## src/rtl/instr_seq_ctrl.sv

```systemverilog
// Fetch/decode sequencer: owns PC and IR, fetches over a req/ack port, resolves
// branch and halt locally and hands every other instruction to the datapath.
module instr_seq_ctrl #(
    parameter int              PC_W     = 9,
    parameter logic [PC_W-1:0] RESET_PC = {PC_W{1'b0}}
) (
    input  logic            clk,
    input  logic            reset,
    input  logic            run,
    output logic            mem_req,
    output logic [PC_W-1:0] mem_addr,
    input  logic            mem_ack,
    input  logic [15:0]     mem_rdata,
    output logic [15:0]     ir,
    output logic            dp_start,
    input  logic            dp_done,
    output logic [PC_W-1:0] pc,
    output logic            halted
);

    localparam logic [2:0] ST_IDLE    = 3'd0;
    localparam logic [2:0] ST_FETCH   = 3'd1;
    localparam logic [2:0] ST_DECODE  = 3'd2;
    localparam logic [2:0] ST_EXEC    = 3'd3;
    localparam logic [2:0] ST_WAIT_DP = 3'd4;
    localparam logic [2:0] ST_HALT    = 3'd5;

    localparam logic [2:0] OP_BRANCH = 3'b001;
    localparam logic [2:0] OP_HALT   = 3'b111;

    localparam logic [PC_W-1:0] PC_ONE = {{(PC_W-1){1'b0}}, 1'b1};

    // Branch target pc + 1 + sext(imm8), computed wide and truncated so it wraps both ways.
    function automatic logic [PC_W-1:0] branch_target(
        input logic [PC_W-1:0] base,
        input logic [7:0]      imm
    );
        logic [PC_W+7:0] base_x;
        logic [PC_W+7:0] imm_x;
        logic [PC_W+7:0] sum_x;
        base_x = {8'h00, base};
        imm_x  = {{PC_W{imm[7]}}, imm};
        sum_x  = base_x + imm_x + {{(PC_W+7){1'b0}}, 1'b1};
        return sum_x[PC_W-1:0];
    endfunction

    logic [2:0]      state_r,    state_s;
    logic [PC_W-1:0] pc_r,       pc_s;
    logic [15:0]     ir_r,       ir_s;
    logic            mem_req_r,  mem_req_s;
    logic [PC_W-1:0] mem_addr_r, mem_addr_s;
    logic            dp_start_r, dp_start_s;
    logic            halted_r,   halted_s;
    logic [PC_W-1:0] br_target_s;
    logic [PC_W-1:0] pc_inc_s;

    assign br_target_s = branch_target(pc_r, ir_r[7:0]);
    assign pc_inc_s    = pc_r + PC_ONE;

    // Next-state and next-output logic; every output is the registered copy of these.
    always_comb begin
        state_s    = state_r;
        pc_s       = pc_r;
        ir_s       = ir_r;
        mem_req_s  = mem_req_r;
        mem_addr_s = mem_addr_r;
        dp_start_s = 1'b0;
        halted_s   = halted_r;
        case (state_r)
            ST_IDLE: begin
                if (run) begin
                    state_s    = ST_FETCH;
                    mem_req_s  = 1'b1;
                    mem_addr_s = pc_r;
                end else begin
                    mem_req_s  = 1'b0;
                end
            end
            ST_FETCH: begin
                if (mem_ack) begin
                    ir_s      = mem_rdata;
                    mem_req_s = 1'b0;
                    state_s   = ST_DECODE;
                end else begin
                    mem_req_s = 1'b1;
                end
            end
            ST_DECODE: begin
                case (ir_r[15:13])
                    OP_HALT: begin
                        halted_s = 1'b1;
                        state_s  = ST_HALT;
                    end
                    OP_BRANCH: begin
                        pc_s       = br_target_s;
                        mem_addr_s = br_target_s;
                        mem_req_s  = 1'b1;
                        state_s    = ST_FETCH;
                    end
                    default: begin
                        dp_start_s = 1'b1;
                        state_s    = ST_EXEC;
                    end
                endcase
            end
            ST_EXEC: begin
                state_s = ST_WAIT_DP;
            end
            ST_WAIT_DP: begin
                if (dp_done) begin
                    pc_s       = pc_inc_s;
                    mem_addr_s = pc_inc_s;
                    mem_req_s  = 1'b1;
                    state_s    = ST_FETCH;
                end else begin
                    state_s    = ST_WAIT_DP;
                end
            end
            ST_HALT: begin
                mem_req_s = 1'b0;
                state_s   = ST_HALT;
            end
            default: begin
                // Unreachable encodings fall back to a quiet IDLE.
                mem_req_s = 1'b0;
                state_s   = ST_IDLE;
            end
        endcase
    end

    // State and output registers; reset wins over any coincident ack or done.
    always_ff @(posedge clk) begin
        if (reset) begin
            state_r    <= ST_IDLE;
            pc_r       <= RESET_PC;
            ir_r       <= 16'h0000;
            mem_req_r  <= 1'b0;
            mem_addr_r <= RESET_PC;
            dp_start_r <= 1'b0;
            halted_r   <= 1'b0;
        end else begin
            state_r    <= state_s;
            pc_r       <= pc_s;
            ir_r       <= ir_s;
            mem_req_r  <= mem_req_s;
            mem_addr_r <= mem_addr_s;
            dp_start_r <= dp_start_s;
            halted_r   <= halted_s;
        end
    end

    assign mem_req  = mem_req_r;
    assign mem_addr = mem_addr_r;
    assign ir       = ir_r;
    assign dp_start = dp_start_r;
    assign pc       = pc_r;
    assign halted   = halted_r;

endmodule
```

## config.mk

```make
export PLATFORM = asap7
export DESIGN_NAME = instr_seq_ctrl
export DESIGN_NICKNAME = d
export VERILOG_FILES = /design/src/rtl/instr_seq_ctrl.sv
export SDC_FILE = /design/constraint.sdc
export NUM_CORES = 1
export LEC_CHECK = 0
export CORE_AREA = 0.5 0.5 9.8 10
export CORNER = TC
export CTS_CLUSTER_SIZE = 10
export DETAILED_ROUTE_END_ITERATION = 10
export DIE_AREA = 0 0 10.3 10.5
export DONT_BUFFER_PORTS = 1
export PLACE_DENSITY = 0.67
export SLEW_MARGIN = 40
export SYNTH_ARGS = -nofsm -noshare
export SYNTH_HDL_FRONTEND = slang
export SYNTH_SLANG_ARGS = --single-unit
```

## constraint.sdc

```tcl
# times in ps, capacitances in fF
create_clock -name clk -period 720 [get_ports clk]
set_input_delay 36 -clock clk [delete_from_list [all_inputs] [get_ports clk]]
set_output_delay 36 -clock clk [all_outputs]
set_load 2 [all_outputs]
```

Yosys cells after proc, flatten, opt, wreduce, memory -nomap -nowiden. Index checks and enable logic that the tools add are counted.

Register bits: 40. Bits in latches: 0. Memory bits (writable): 0. Bits in read-only memories: 0. Output and inout bits: 37. Logic and storage cells: 50. Memories kept: 0.

Add/sub/neg operators: 3. Multiply operators: 0. Divide/modulo/power cells: 0. $lt $le $gt $ge: 0. Eq/ne operators: 11. Shift-type cells: 0. Muxes and demuxes: 16. Bitwise operators: 2. Reductions and logical operators: 11.

Operator list (count): 2-to-1 mux 9 bit (3); case mux 9 bit (3 select lines) (1); case mux 3 bit (6 select lines) (1); case mux 9 bit (2 select lines) (1); adder 9 x 1 -> 9 bit, second input constant (1); adder 9 x 2 -> 9 bit, second input constant (1); adder 9 x 8 -> 9 bit (1); == test 3 bit, second input constant (3); 2-to-1 mux 3 bit (3); != test 2 bit, second input constant (4); == test 3 x 1 -> 1 bit, second input constant (2); == test 3 x 2 -> 1 bit, second input constant (2); case mux 3 bit (2 select lines) (1); AND reduction 2 bit (3); AND reduction 3 bit (2); 2-to-1 mux 1 bit (5); case mux 1 bit (5 select lines) (1); AND reduction 4 bit (1); OR reduction 2 bit (2); zero test 3 bit (1); nonzero test 3 bit (1); NOT 1 bit (2); nonzero test 2 bit (1).

Longest topological paths before layout. Gate-level depths: netlist of run 1.

Depth after elaboration: 4. Depth in mapped cells: 10. Mapped depth without buffers: 9.

Worst setup path before layout of run 1. No wires, ideal clock.

Path type: flip-flop to flip-flop. Start point: reg pc_r[1] (netlist: pc[1]). End point: reg mem_addr_r[7] (netlist: mem_addr[7]). Data arrival time: 342.2 ps. Path slack: 358.0 ps. Cell stages (with the launch flop): 10. Period minus slack after synthesis: 362.0 ps. Cells stage by stage: DFFHQNx1 INVx1 FAx1 INVx1 FAx1 MAJx3 OR4x1 NAND3x1 AND3x1 OA31x2.

Cells in the longest elaborated chain, start to end: 4.

Ends and longest elaborated chain: start: declaration (line 48) `logic [PC_W-1:0] pc_r, pc_s;`; start signal: assignment (line 143) `pc_r <= pc_s;`; adder 9 x 8 -> 9 bit (line 43) `sum_x = base_x + imm_x + {{(PC_W+7){1'b0}}, 1'b1};`; adder 9 x 2 -> 9 bit (line 43); 2-to-1 mux 9 bit (line 89) `case (ir_r[15:13])`; case mux 9 bit (3 select lines) * (line 69) `case (state_r)`; end signal: assignment (line 146) `mem_addr_r <= mem_addr_s;`; end: declaration (line 51) `logic [PC_W-1:0] mem_addr_r, mem_addr_s;`.

Every way passes the cells marked *; elsewhere a longest branch is shown, timed or not. The select of a mux whose other input is x is not followed. A chain may end at the register's enable or synchronous reset.

Worst setup path in the final report of run 1. Same ends and word-level chain as after synthesis.

==> results of run 1 <==
[kinds of logic after synthesis]
logic type / after synthesis / share of synthesized area, %
xor gates and xnor gates: 14 / 5.32
AOI/OAI and AO/OA: 99 / 29.8
and+or+nand+nor: 104 / 23.5
adders and majority gates: 7 / 2.56
DFF: 40 / 27.6
buffers and inverters: 79 / 11.2
[Yosys cell counts, drive strengths merged]
library cell	n	area, um^2
DFFHQN	40	11.7
OA22	1	0.146
AOI21	6	0.700
MAJ	5	0.671
OR3	16	1.40
NAND3	2	0.321
OA21	14	1.43
OA211	32	3.73
NOR2	4	0.350
OR5	4	0.467
AO31	2	0.467
AO32	2	0.233
OR4	8	0.816
OA221	1	0.233
AOI211	5	0.875
AND2	15	1.31
AND3	10	0.875
AND5	2	0.233
FA	2	0.408
OA33	1	0.146
OA31	1	0.219
AOI221	5	1.02
OAI21	5	0.583
AND4	3	0.321
AOI22	2	0.292
XOR2	6	0.962
OR2	5	0.467
AO21	15	1.31
INV	48	2.13
BUF	31	2.61
XNOR2	8	1.28
OAI22	1	0.146
NOR3	3	0.481
AO221	4	0.583
NAND2	32	2.86
AO211	2	0.467
[power groups by stage]
stage / clock network, mW / registers [mW] / logic [mW]
floorplan: 0 / 0.0913 / 0.0880
CTS: 0.0514 / 0.0962 / 0.0870
finish: 0.0513 / 0.0962 / 0.0870
global route: 0.0529 / 0.0973 / 0.0910
detailed placement: 0 / 0.0994 / 0.0845
global placement: 0 / 0.0993 / 0.0833
[metrics by stage]
stage	utilization (%)	power [mW]	instances	cell area (um^2)	hold WS [ps]
finish	51.1	0.234	413	44.6	2.60
global placement	47.7	0.183	382	41.6	33.2
CTS	51.1	0.235	413	44.6	1.64
floorplan	-	0.179	343	42.2	55.4
global route	51.1	0.241	413	44.6	0.676
detailed placement	48.2	0.184	385	42.0	33.8
[worst register-to-register path: stages (launching register included)]
cell                  delay, ps
DFFHQNx1_ASAP7_75t_R         79
INVx1_ASAP7_75t_R            41
FAx1_ASAP7_75t_R             37
INVx1_ASAP7_75t_R            22
FAx1_ASAP7_75t_R             28
MAJx3_ASAP7_75t_R            42
OR4x1_ASAP7_75t_R            43
NAND3x1_ASAP7_75t_R          24
AND3x1_ASAP7_75t_R           31
OA31x2_ASAP7_75t_R           27
[layout make-up]
cell class                      instances  share of cell area, %
Clock inverter                          1                  0.164
Timing Repair Buffer                   23                   4.12
Inverter                               48                   4.78
Tap cell                               70                   4.58
Multi-Input combinational cell        224                   57.9
Clock buffer                            7                   2.26
Sequential cell                        40                   26.2
[layer usage]
layer	global-route usage (%)	routed length, um	vias up
M1	-	-	1191
M5	2.14	30	0
M3	18.8	395	272
M4	2.83	103	56
M7	0	0	-
M2	24.0	339	1686
M6	0	0	0
[cell usage in the layout (no fill, tap or decap), drive strengths merged, types with 2 or more instances in the layout]
cell type / n
AND5: 2
OR5: 4
AO21: 15
OAI21: 5
OA211: 32
MAJ: 5
OA21: 14
AND2: 15
FA: 2
NOR2: 4
AO221: 4
NAND2: 32
NAND3: 2
XNOR2: 8
AO31: 2
DFFHQN: 40
INV: 49
AND4: 3
OR2: 5
OR3: 16
AOI21: 6
AOI211: 5
AOI22: 2
AOI221: 5
AO211: 2
OR4: 8
BUF: 30
XOR2: 6
AND3: 10
AO32: 2
NOR3: 3
[state kept, by name, indices dropped and copies added (netlist names)]
register	cells
dp_start	1
mem_addr	9
ir	16
halted	1
mem_req	1
pc	9
state_r	3
[worst paths after layout]
| kind | slack (ps) | to | cells past startpoint |
|---|---|---|---|
| min | 3 | state_r[1]$_SDFFE_PP0P_ | 2 |
| max | 334 | mem_addr[7]$_SDFFE_PP0P_ | 9 |
| max reg2reg | 334 | mem_addr[7]$_SDFFE_PP0P_ | 9 |
| min reg2reg | 56 | mem_addr[3]$_SDFFE_PP0P_ | 1 |
==> flow_summary.rst, run 1 <==
.. list-table::
   :header-rows: 1

   * - Metric
     - Value
   * - Status
     - complete, no violations
   * - Detailed Route Iter0 Violations
     - 71
   * - CTS sink cnt
     - 40
   * - Maximum number of buffers from clock root to sink
     - 2
   * - Num CTS Buffers
     - 5
   * - Setup Total Neg Slack
     - 0 ps
   * - Max-cap viol count
     - 0
   * - Clock Power Share
     - 21.9%
   * - Placement Rows
     - 35
   * - Number of hold buffers added after CTS
     - 20
   * - Total nets after synthesis
     - 366
   * - Area of the die
     - 108 um^2
   * - CTS H-tree lvls
     - 2
   * - Num ports
     - 58
   * - Drt first pass iters
     - 4
   * - Cell at the slowest stage of the critical path
     - DFFHQNx1_ASAP7_75t_R
   * - Final HPWL DP
     - 633 um
   * - Worst max-slew margin expressed relative to the limit
     - 43.1%
   * - Max incr delay on CP
     - 79 ps
   * - Transition at the pin with the smallest max-transition slack
     - 182 ps
   * - Required time at the worst-slack endpoint
     - 765 ps
   * - Cell count after synthesis
     - 343
   * - Nets
     - 365
   * - Hold/Removal Path Class
     - primary input to flop
   * - Share of total power in combinational logic
     - 37.1%
   * - Post-DR vias/cell
     - 7.76
   * - Number of port buffers
     - 0
   * - Total buffers and inverters traversed by the critical path
     - 2
   * - Worst skew pair latency
     - 57 ps
   * - Worst setup path class
     - flop to flop
   * - Time the final worst path needs with I/O delays and setup
     - 386 ps
   * - Share of the clock period used by the worst path
     - 53.6%
   * - Yosys Warn Count
     - 1
   * - Via count of the first global-routing pass
     - 2825
   * - Arr. time, crit path
     - 431 ps
   * - TritonCTS clock tree
     - built
   * - Footprint of the flip-flops and latches
     - 11.7 um^2
   * - Worst setup path startpoint
     - pc[1]$_SDFFE_PP0P_
   * - Reg power frac
     - 41.0%
   * - RSZ-0062 raised after global routing
     - false
   * - Start point of the worst min-delay path
     - mem_ack
   * - Critical Path Start Type
     - flop
   * - Critical path peak fanout
     - 7
   * - Number of buffers inserted to repair setup after CTS
     - 0
   * - First-pass GRT wire length
     - 1390 um
   * - Post-detailed-route DRC marker count
     - 0
   * - Height of the die
     - 10.5 um
   * - Sequential-to-total area share from yosys stat
     - 27.6%
   * - Worst flop-to-flop path startpoint
     - pc[1]$_SDFFE_PP0P_
   * - Worst clock skew
     - 5.64 ps
   * - Area growth from synthesis to final layout
     - 5.56%
   * - Cell Pwr Density
     - 5260 nW/um^2
   * - Ratio of cells with drive above 1 in the final layout
     - 37.3%
   * - Area used by multi-input combinational logic
     - 25.8 um^2
   * - ANT cells
     - 0
   * - DR vias
     - 3205
   * - Critical Path End Type
     - flop
   * - Mean area per synthesized cell
     - 0.123 um^2
   * - Fraction of power spent switching nets
     - 35.9%
   * - Reported net switching power
     - 84.1 uW
   * - Final worst setup slack
     - 334 ps
   * - Hold Vio Cnt, Final
     - 0
   * - Design internal power
     - 150 uW
   * - Number of max-slew violations in the final report
     - 0
   * - Worst setup timing slack at the placement stage
     - 338 ps
   * - Initial core utilization
     - 48.4%
   * - Overall track demand over capacity in global routing
     - 9.84%
   * - Maximum number of pins on one net before global-route repair
     - 30
   * - Root buffer cell
     - BUFx2_ASAP7_75t_R
   * - Reg clk slew, reported paths
     - 42 ps
   * - Weighted congestion at the end of routability-driven global placement
     - 0.610
   * - Count of cell types in the netlist
     - 44
   * - Post-synthesis register bit count
     - 40
   * - Overflow after GRT
     - 0
   * - Routed WL per cell
     - 2.10 um
   * - Final Setup Violations
     - 0
   * - Number of nets still failing antenna checks after routing
     - 0
   * - Mapped Area
     - 42.2 um^2
   * - Die Width
     - 10.3 um
   * - Kind of cell with the highest combined delay on the critical path
     - adder cells
   * - FMAX
     - 2590 MHz
   * - Placeable Area
     - 87.3 um^2
   * - Total wirelength of the detailed-routed design
     - 869 um
   * - Worst supply voltage drop on vdd
     - 1660 uV
   * - Fill cells
     - 460
   * - Ordered cell list for the critical path
     - INVx1, FAx1, INVx1, FAx1, MAJx3, OR4x1, NAND3x1, AND3x1, OA31x2
   * - Leakage
     - 38.6 nW
   * - Count of instances resized after the clock tree is built
     - 0
No activity file was read; power rests on OpenSTA's default activity.
==> inputs of run 2 (changes only) <==
==> constraint.sdc (replaced) <==
# times in ps, capacitances in fF
create_clock -name clk -period 405 [get_ports clk]
set_input_delay 20.25 -clock clk [delete_from_list [all_inputs] [get_ports clk]]
set_output_delay 20.25 -clock clk [all_outputs]
set_load 2 [all_outputs]
==> run 2 against run 1 <==
Cell area grew 4.2%. Global-route usage grew 0.58 points. Setup slack lost 280 ps. Die area is the same. Sequential cell count is the same. Clock-buffer cell count is the same. Non-clock buffer count grew 26. Critical path type unchanged. Sequential share of layout area shrank 1.0 points. Via count grew 2.4%. Fmax grew 8.5%. Wire length grew 5.5%. Critical path depth is the same.
==> flow_summary.rst, run 2 (synthesis gave the netlist of run 1 again) <==
.. list-table::
   :header-rows: 1

   * - Metric
     - Value
   * - Status
     - complete, no violations
   * - Weighted congestion at the end of routability-driven global placement
     - 0.582
   * - Count of instances resized after the clock tree is built
     - 0
   * - Die Width
     - 10.3 um
   * - Flop2flop setup slack
     - 49 ps
   * - Share of the clock period used by the worst path
     - 87.9%
   * - Clock Power Share
     - 21.4%
   * - Setup Total Neg Slack
     - 0 ps
   * - Worst setup path startpoint
     - pc[1]$_SDFFE_PP0P_
   * - Commonest cells after routing, fill and taps aside
     - INVx1_ASAP7_75t_R, BUFx2_ASAP7_75t_R, DFFHQNx1_ASAP7_75t_R
   * - Routed length on M3
     - 441 um
   * - FMAX
     - 2810 MHz
   * - DR vias
     - 3281
   * - Number of max-slew violations in the final report
     - 0
   * - Footprint of the flip-flops and latches
     - 11.7 um^2
   * - Area growth from synthesis to final layout
     - 9.95%
   * - Critical Path Start Type
     - flop
   * - M4 wirelength from detailed routing
     - 92 um
   * - Worst max-slew margin expressed relative to the limit
     - 42.9%
   * - Hold Vio Cnt, Final
     - 0
   * - Reg power frac
     - 38.8%
   * - Ratio of cells with drive above 1 in the final layout
     - 41.7%
   * - Worst skew pair latency
     - 57 ps
   * - Critical Path End Type
     - flop
   * - Arr. time, crit path
     - 402 ps
   * - Overflow after GRT
     - 0
   * - Worst clock skew
     - 5.11 ps
   * - Area of the die
     - 108 um^2
   * - Hold/Removal Path Class
     - primary input to flop
   * - Number of port buffers
     - 0
   * - Worst setup path class
     - flop to flop
   * - Worst flop-to-flop path startpoint
     - pc[1]$_SDFFE_PP0P_
   * - Max-cap viol count
     - 0
   * - Time the final worst path needs with I/O delays and setup
     - 356 ps
   * - Num CTS Buffers
     - 5
   * - CTS sink cnt
     - 40
   * - Via count of the first global-routing pass
     - 3038
   * - Routed WL per cell
     - 2.09 um
   * - Transition at the pin with the smallest max-transition slack
     - 183 ps
   * - Critical path peak fanout
     - 3
   * - Max reg flops
     - 16
   * - Drt first pass iters
     - 4
   * - Share of total power in combinational logic
     - 39.8%
   * - Placement Rows
     - 35
   * - Maximum number of buffers from clock root to sink
     - 2
   * - Placeable Area
     - 87.3 um^2
   * - Final HPWL DP
     - 639 um
   * - Post-detailed-route DRC marker count
     - 0
   * - TritonCTS clock tree
     - built
   * - Leakage
     - 41.4 nW
   * - Overall track demand over capacity in global routing
     - 10.4%
   * - Post-DR vias/cell
     - 7.47
   * - ANT cells
     - 0
   * - RSZ-0062 raised after global routing
     - false
   * - Worst supply voltage drop on vdd
     - 2430 uV
   * - Cell Pwr Density
     - 9220 nW/um^2
   * - Start point of the worst min-delay path
     - mem_ack
   * - Reg clk slew, reported paths
     - 43 ps
   * - Worst hold slack
     - 2.34 ps
   * - Root buffer cell
     - BUFx2_ASAP7_75t_R
   * - Detailed Route Iter0 Violations
     - 90
   * - Num ports
     - 58
   * - Height of the die
     - 10.5 um
   * - Maximum number of pins on one net before global-route repair
     - 33
   * - Area used by multi-input combinational logic
     - 25.8 um^2
   * - Nets
     - 391
   * - Number of nets still failing antenna checks after routing
     - 0
   * - First-pass GRT wire length
     - 1450 um
   * - Required time at the worst-slack endpoint
     - 451 ps
   * - Fraction of power spent switching nets
     - 35.9%
   * - Reported net switching power
     - 154 uW
   * - Initial core utilization
     - 48.4%
   * - Top sig layer
     - M5
   * - Fill cells
     - 442
   * - Total wirelength of the detailed-routed design
     - 917 um
   * - Routed length on M2
     - 357 um
   * - Final Setup Violations
     - 0
   * - Design internal power
     - 274 uW
   * - CTS H-tree lvls
     - 2
==> run 2: layer usage <==
| metal | up-vias | GRT usage (%) |
|---|---|---|
| M7 | - | 0 |
| M6 | 0 | 0 |
| M5 | 0 | 2.45 |
| M4 | 33 | 3.24 |
| M3 | 222 | 21.1 |
| M2 | 1783 | 23.7 |
| M1 | 1243 | - |
==> run 2: area by class of cell <==
cell class	instances	share of cell area (%)
Inverter	48	4.59
Clock inverter	1	0.157
Multi-Input combinational cell	224	55.6
Tap cell	70	4.40
Sequential cell	40	25.1
Clock buffer	7	2.17
Timing Repair Buffer	49	7.95
==> run 2: worst paths after layout <==
| path | endpoint | depth (start not counted) |
|---|---|---|
| worst max-delay path | mem_addr[7]$_SDFFE_PP0P_ | 9 |
| worst min-delay path | state_r[1]$_SDFFE_PP0P_ | 3 |
| worst max register to register | mem_addr[7]$_SDFFE_PP0P_ | 9 |
| worst min register to register | mem_addr[1]$_SDFFE_PP0P_ | 1 |
==> run 2: stage by stage <==
step	utilization (%)	cell area (um^2)	power (mW)	worst slack (ps)	cells
2_1_floorplan	-	42.2	0.319	43.0	343
6_report	53.2	46.4	0.428	49.0	439
5_1_grt	53.2	46.4	0.441	39.0	439
3_3_place_gp	48.5	42.3	0.327	58.2	390
4_1_cts	53.1	46.3	0.427	49.5	438
3_5_place_dp	48.5	42.3	0.328	52.4	390
==> run 2: critical path, stage by stage (launching register included) <==
cell and delay, ps:
DFFHQNx1_ASAP7_75t_R 61, INVx1_ASAP7_75t_R 32, FAx1_ASAP7_75t_R 36, INVx1_ASAP7_75t_R 21, FAx1_ASAP7_75t_R 28, MAJx3_ASAP7_75t_R 41, OR4x1_ASAP7_75t_R 43, NAND3x1_ASAP7_75t_R 24
AND3x1_ASAP7_75t_R 31, OA31x2_ASAP7_75t_R 27
==> run 2: what timing repair did <==
item | CTS | global route
hold buffers | 40 | 1
hold endpoints to repair | 34 | 2
setup buffers | 0 | 0
==> run 2: power groups by stage <==
| stage | Sequential, mW | Clock (mW) | Combinational, mW |
|---|---|---|---|
| finish | 0.166 | 0.0918 | 0.170 |
| global route | 0.168 | 0.0951 | 0.178 |
| CTS | 0.166 | 0.0915 | 0.169 |
| detailed placement | 0.172 | 0 | 0.157 |
| global placement | 0.171 | 0 | 0.156 |
| floorplan | 0.162 | 0 | 0.156 |
==> inputs of run 3 (changes only) <==
--- a/config.mk
+++ b/config.mk
@@ -5,13 +5,12 @@
 export SDC_FILE = /design/constraint.sdc
 export NUM_CORES = 1
 export LEC_CHECK = 0
-export CORE_AREA = 0.5 0.5 9.8 10
+export CORE_AREA = 0.5 0.5 12.5 12.7
 export CORNER = TC
 export CTS_CLUSTER_SIZE = 10
 export DETAILED_ROUTE_END_ITERATION = 10
-export DIE_AREA = 0 0 10.3 10.5
+export DIE_AREA = 0 0 13 13.2
 export DONT_BUFFER_PORTS = 1
-export PLACE_DENSITY = 0.67
 export SLEW_MARGIN = 40
 export SYNTH_ARGS = -nofsm -noshare
 export SYNTH_HDL_FRONTEND = slang
==> run 3 against run 2 <==
Power rose by 7.0%. Wire length rose by 8.2%. Core utilization shrank 21 points. Critical path depth stayed put. Sequential cell count unchanged. Die area up 59%. Cell area grew 2.0%. First-iteration DRC count rose by 2.2%.
==> flow_summary.rst, run 3 (synthesis gave the netlist of run 1 again) <==
.. list-table::
   :header-rows: 1

   * - Metric
     - Value
   * - Number of cells on the worst reg-to-reg path
     - 9
   * - Max incr delay on CP
     - 58 ps
   * - Cell at the slowest stage of the critical path
     - DFFHQNx1_ASAP7_75t_R
   * - Start point of the worst min-delay path
     - reset
   * - Required time at the worst-slack endpoint
     - 452 ps
   * - Time the final worst path needs with I/O delays and setup
     - 354 ps
   * - Nets
     - 388
   * - Max reg flops
     - 16
   * - Worst supply voltage drop on vdd
     - 2380 uV
   * - Setup Total Neg Slack
     - 0 ps
   * - Cell Pwr Density
     - 9670 nW/um^2
   * - TritonCTS clock tree
     - built
   * - Hold/Removal Path Class
     - primary input to flop
   * - Final worst setup slack
     - 50.5 ps
   * - Placed cell count
     - 408
   * - Post-DR vias/cell
     - 6.99
   * - RSZ-0062 raised after global routing
     - false
   * - Area growth from synthesis to final layout
     - 12.2%
   * - Leakage
     - 42.0 nW
   * - Reg clk slew, reported paths
     - 27 ps
   * - Weighted congestion at the end of routability-driven global placement
     - 0.577
   * - Worst setup path class
     - flop to flop
   * - Flop2flop setup slack
     - 51 ps
   * - Final Setup Violations
     - 0
   * - CTS H-tree lvls
     - 2
   * - CTS sink cnt
     - 40
   * - Count of instances resized after the clock tree is built
     - 0
   * - Critical Path Start Type
     - flop
   * - Worst setup timing slack at the placement stage
     - 52.0 ps
   * - Root buffer cell
     - BUFx4_ASAP7_75t_R
   * - Kind of cell with the highest combined delay on the critical path
     - adder cells
   * - M4 wirelength from detailed routing
     - 82 um
   * - DR vias
     - 3186
   * - Placement Rows
     - 45
   * - Stages on the worst setup path
     - 9
   * - Transition at the pin with the smallest max-transition slack
     - 138 ps
   * - Routed length on M3
     - 470 um
   * - Ratio of cells with drive above 1 in the final layout
     - 41.3%
   * - Num CTS Buffers
     - 5
   * - Final HPWL DP
     - 716 um
   * - Detailed Route Iter0 Violations
     - 92
   * - Placeable Area
     - 145 um^2
   * - Ordered cell list for the critical path
     - INVx1, FAx1, INVx1, FAx1, MAJx3, OR4x1, NAND3x1, AND3x1, OA31x2
   * - Hold path endpoint
     - pc[1]$_SDFFE_PP0P_
   * - Worst clock skew
     - 3.59 ps
   * - Cell count of the worst hold path
     - 2
   * - Post-detailed-route DRC marker count
     - 0
   * - Height of the die
     - 13.2 um
   * - Die Width
     - 13 um
   * - Maximum number of pins on one net before global-route repair
     - 30
   * - First-pass GRT wire length
     - 1530 um
   * - Share of the clock period used by the worst path
     - 87.5%
   * - Total wirelength of the detailed-routed design
     - 992 um
   * - Routed length on M2
     - 402 um
   * - ANT cells
     - 0
   * - Critical R2R Capture
     - mem_addr[7]$_SDFFE_PP0P_
   * - Final std cells w/o fill
     - 456
   * - Total buffers and inverters traversed by the critical path
     - 2
   * - Number of nets still failing antenna checks after routing
     - 0
   * - Area of the die
     - 172 um^2
   * - Number of max-slew violations in the final report
     - 0
   * - Critical path peak fanout
     - 3
   * - Via count of the first global-routing pass
     - 2951
   * - Arr. time, crit path
     - 402 ps
   * - Drt first pass iters
     - 3
   * - Hold Vio Cnt, Final
     - 0
   * - Overall track demand over capacity in global routing
     - 7.07%
   * - Maximum number of buffers from clock root to sink
     - 2
   * - Initial core utilization
     - 29.1%
   * - Worst flop-to-flop path startpoint
     - pc[1]$_SDFFE_PP0P_
   * - Commonest cells after routing, fill and taps aside
     - INVx1_ASAP7_75t_R, DFFHQNx1_ASAP7_75t_R, BUFx2_ASAP7_75t_R
   * - FMAX
     - 2820 MHz
   * - Leading cell type in the layout, fill and taps excluded
     - INVx1_ASAP7_75t_R
   * - Number of port buffers
     - 0
   * - Max-cap viol count
     - 0
   * - Num ports
     - 58
   * - Routed WL per cell
     - 2.18 um
   * - Worst max-slew margin expressed relative to the limit
     - 57.0%
   * - Number of buffers inserted to repair setup after CTS
     - 0
   * - Worst skew pair latency
     - 58 ps
   * - Status
     - complete, no violations
   * - Critical Path End Type
     - flop
   * - Overflow after GRT
     - 0
   * - Share of the core filled with cells in the final layout
     - 32.6%
==> run 3: cell types whose count changed in the layout (fill, tap and decap cells not counted), sizes merged <==
cell and delta:
INV -1, BUF -2
==> run 3: worst max path at each step <==
stage / endpoint / slack [ps] / startpoint
after floorplan: mem_addr[7]$_SDFFE_PP0P_ / 43 / pc[1]$_SDFFE_PP0P_
after global placement: mem_addr[7]$_SDFFE_PP0P_ / 54 / pc[1]$_SDFFE_PP0P_
after detailed placement: mem_addr[7]$_SDFFE_PP0P_ / 52 / pc[1]$_SDFFE_PP0P_
after CTS: mem_addr[7]$_SDFFE_PP0P_ / 52 / pc[1]$_SDFFE_PP0P_
after global routing: mem_addr[7]$_SDFFE_PP0P_ / 39 / pc[1]$_SDFFE_PP0P_
final: mem_addr[7]$_SDFFE_PP0P_ / 51 / pc[1]$_SDFFE_PP0P_
==> run 3: cell type report <==
type / count / area (um^2)
inverters: 48 / 2.13
flip-flops and latches: 40 / 11.7
clock buffers: 8 / 1.50
multi-input cells: 224 / 25.8
fillers: 658 / 97.7
well taps: 90 / 2.62
repair buffers: 46 / 3.62
==> run 3: what timing repair did <==
| item | 4_1_cts | 5_1_grt |
|---|---|---|
| endpoints found under the hold margin | 34 | 0 |
| endpoints found under the setup margin | 0 | 0 |
| hold buffers | 38 | 0 |
==> run 3: routing by layer <==
layer	vias to the layer above	global-route usage, %	part of all wire [%]
M2	1721	16.0	41
M3	187	13.9	47
M6	0	0	0
M4	41	2.42	8.3
M7	-	0	0
M1	1237	-	-
M5	0	2.04	3.8
==> run 3: per-stage QoR <==
step / power [mW] / hold WS, ps / instance area, um^2
after global placement: 0.329 / 21.3 / 42.8
after detailed placement: 0.330 / 21.4 / 42.8
after floorplan: 0.319 / 39.7 / 42.2
final: 0.458 / 1.11 / 47.3
after CTS: 0.458 / 1.72 / 47.1
after global routing: 0.472 / 1.59 / 47.3
==> run 3: where the power goes <==
part	internal, mW	leakage [nW]	switching [mW]
clock	0.0758	2.17	0.0438
sequential	0.146	8.90	0.0215
combinational	0.0804	31.0	0.0905
==> run 3: worst reg2reg max path, delay by kind of cell (launching register included) <==
kind	cells	stage delay, ps
AO/OA/AOI/OAI	1	27
buffers and inverters	2	53
AND/OR/NAND/NOR	3	99
flip-flops	1	58
adder cells (fa/ha/maj)	3	106
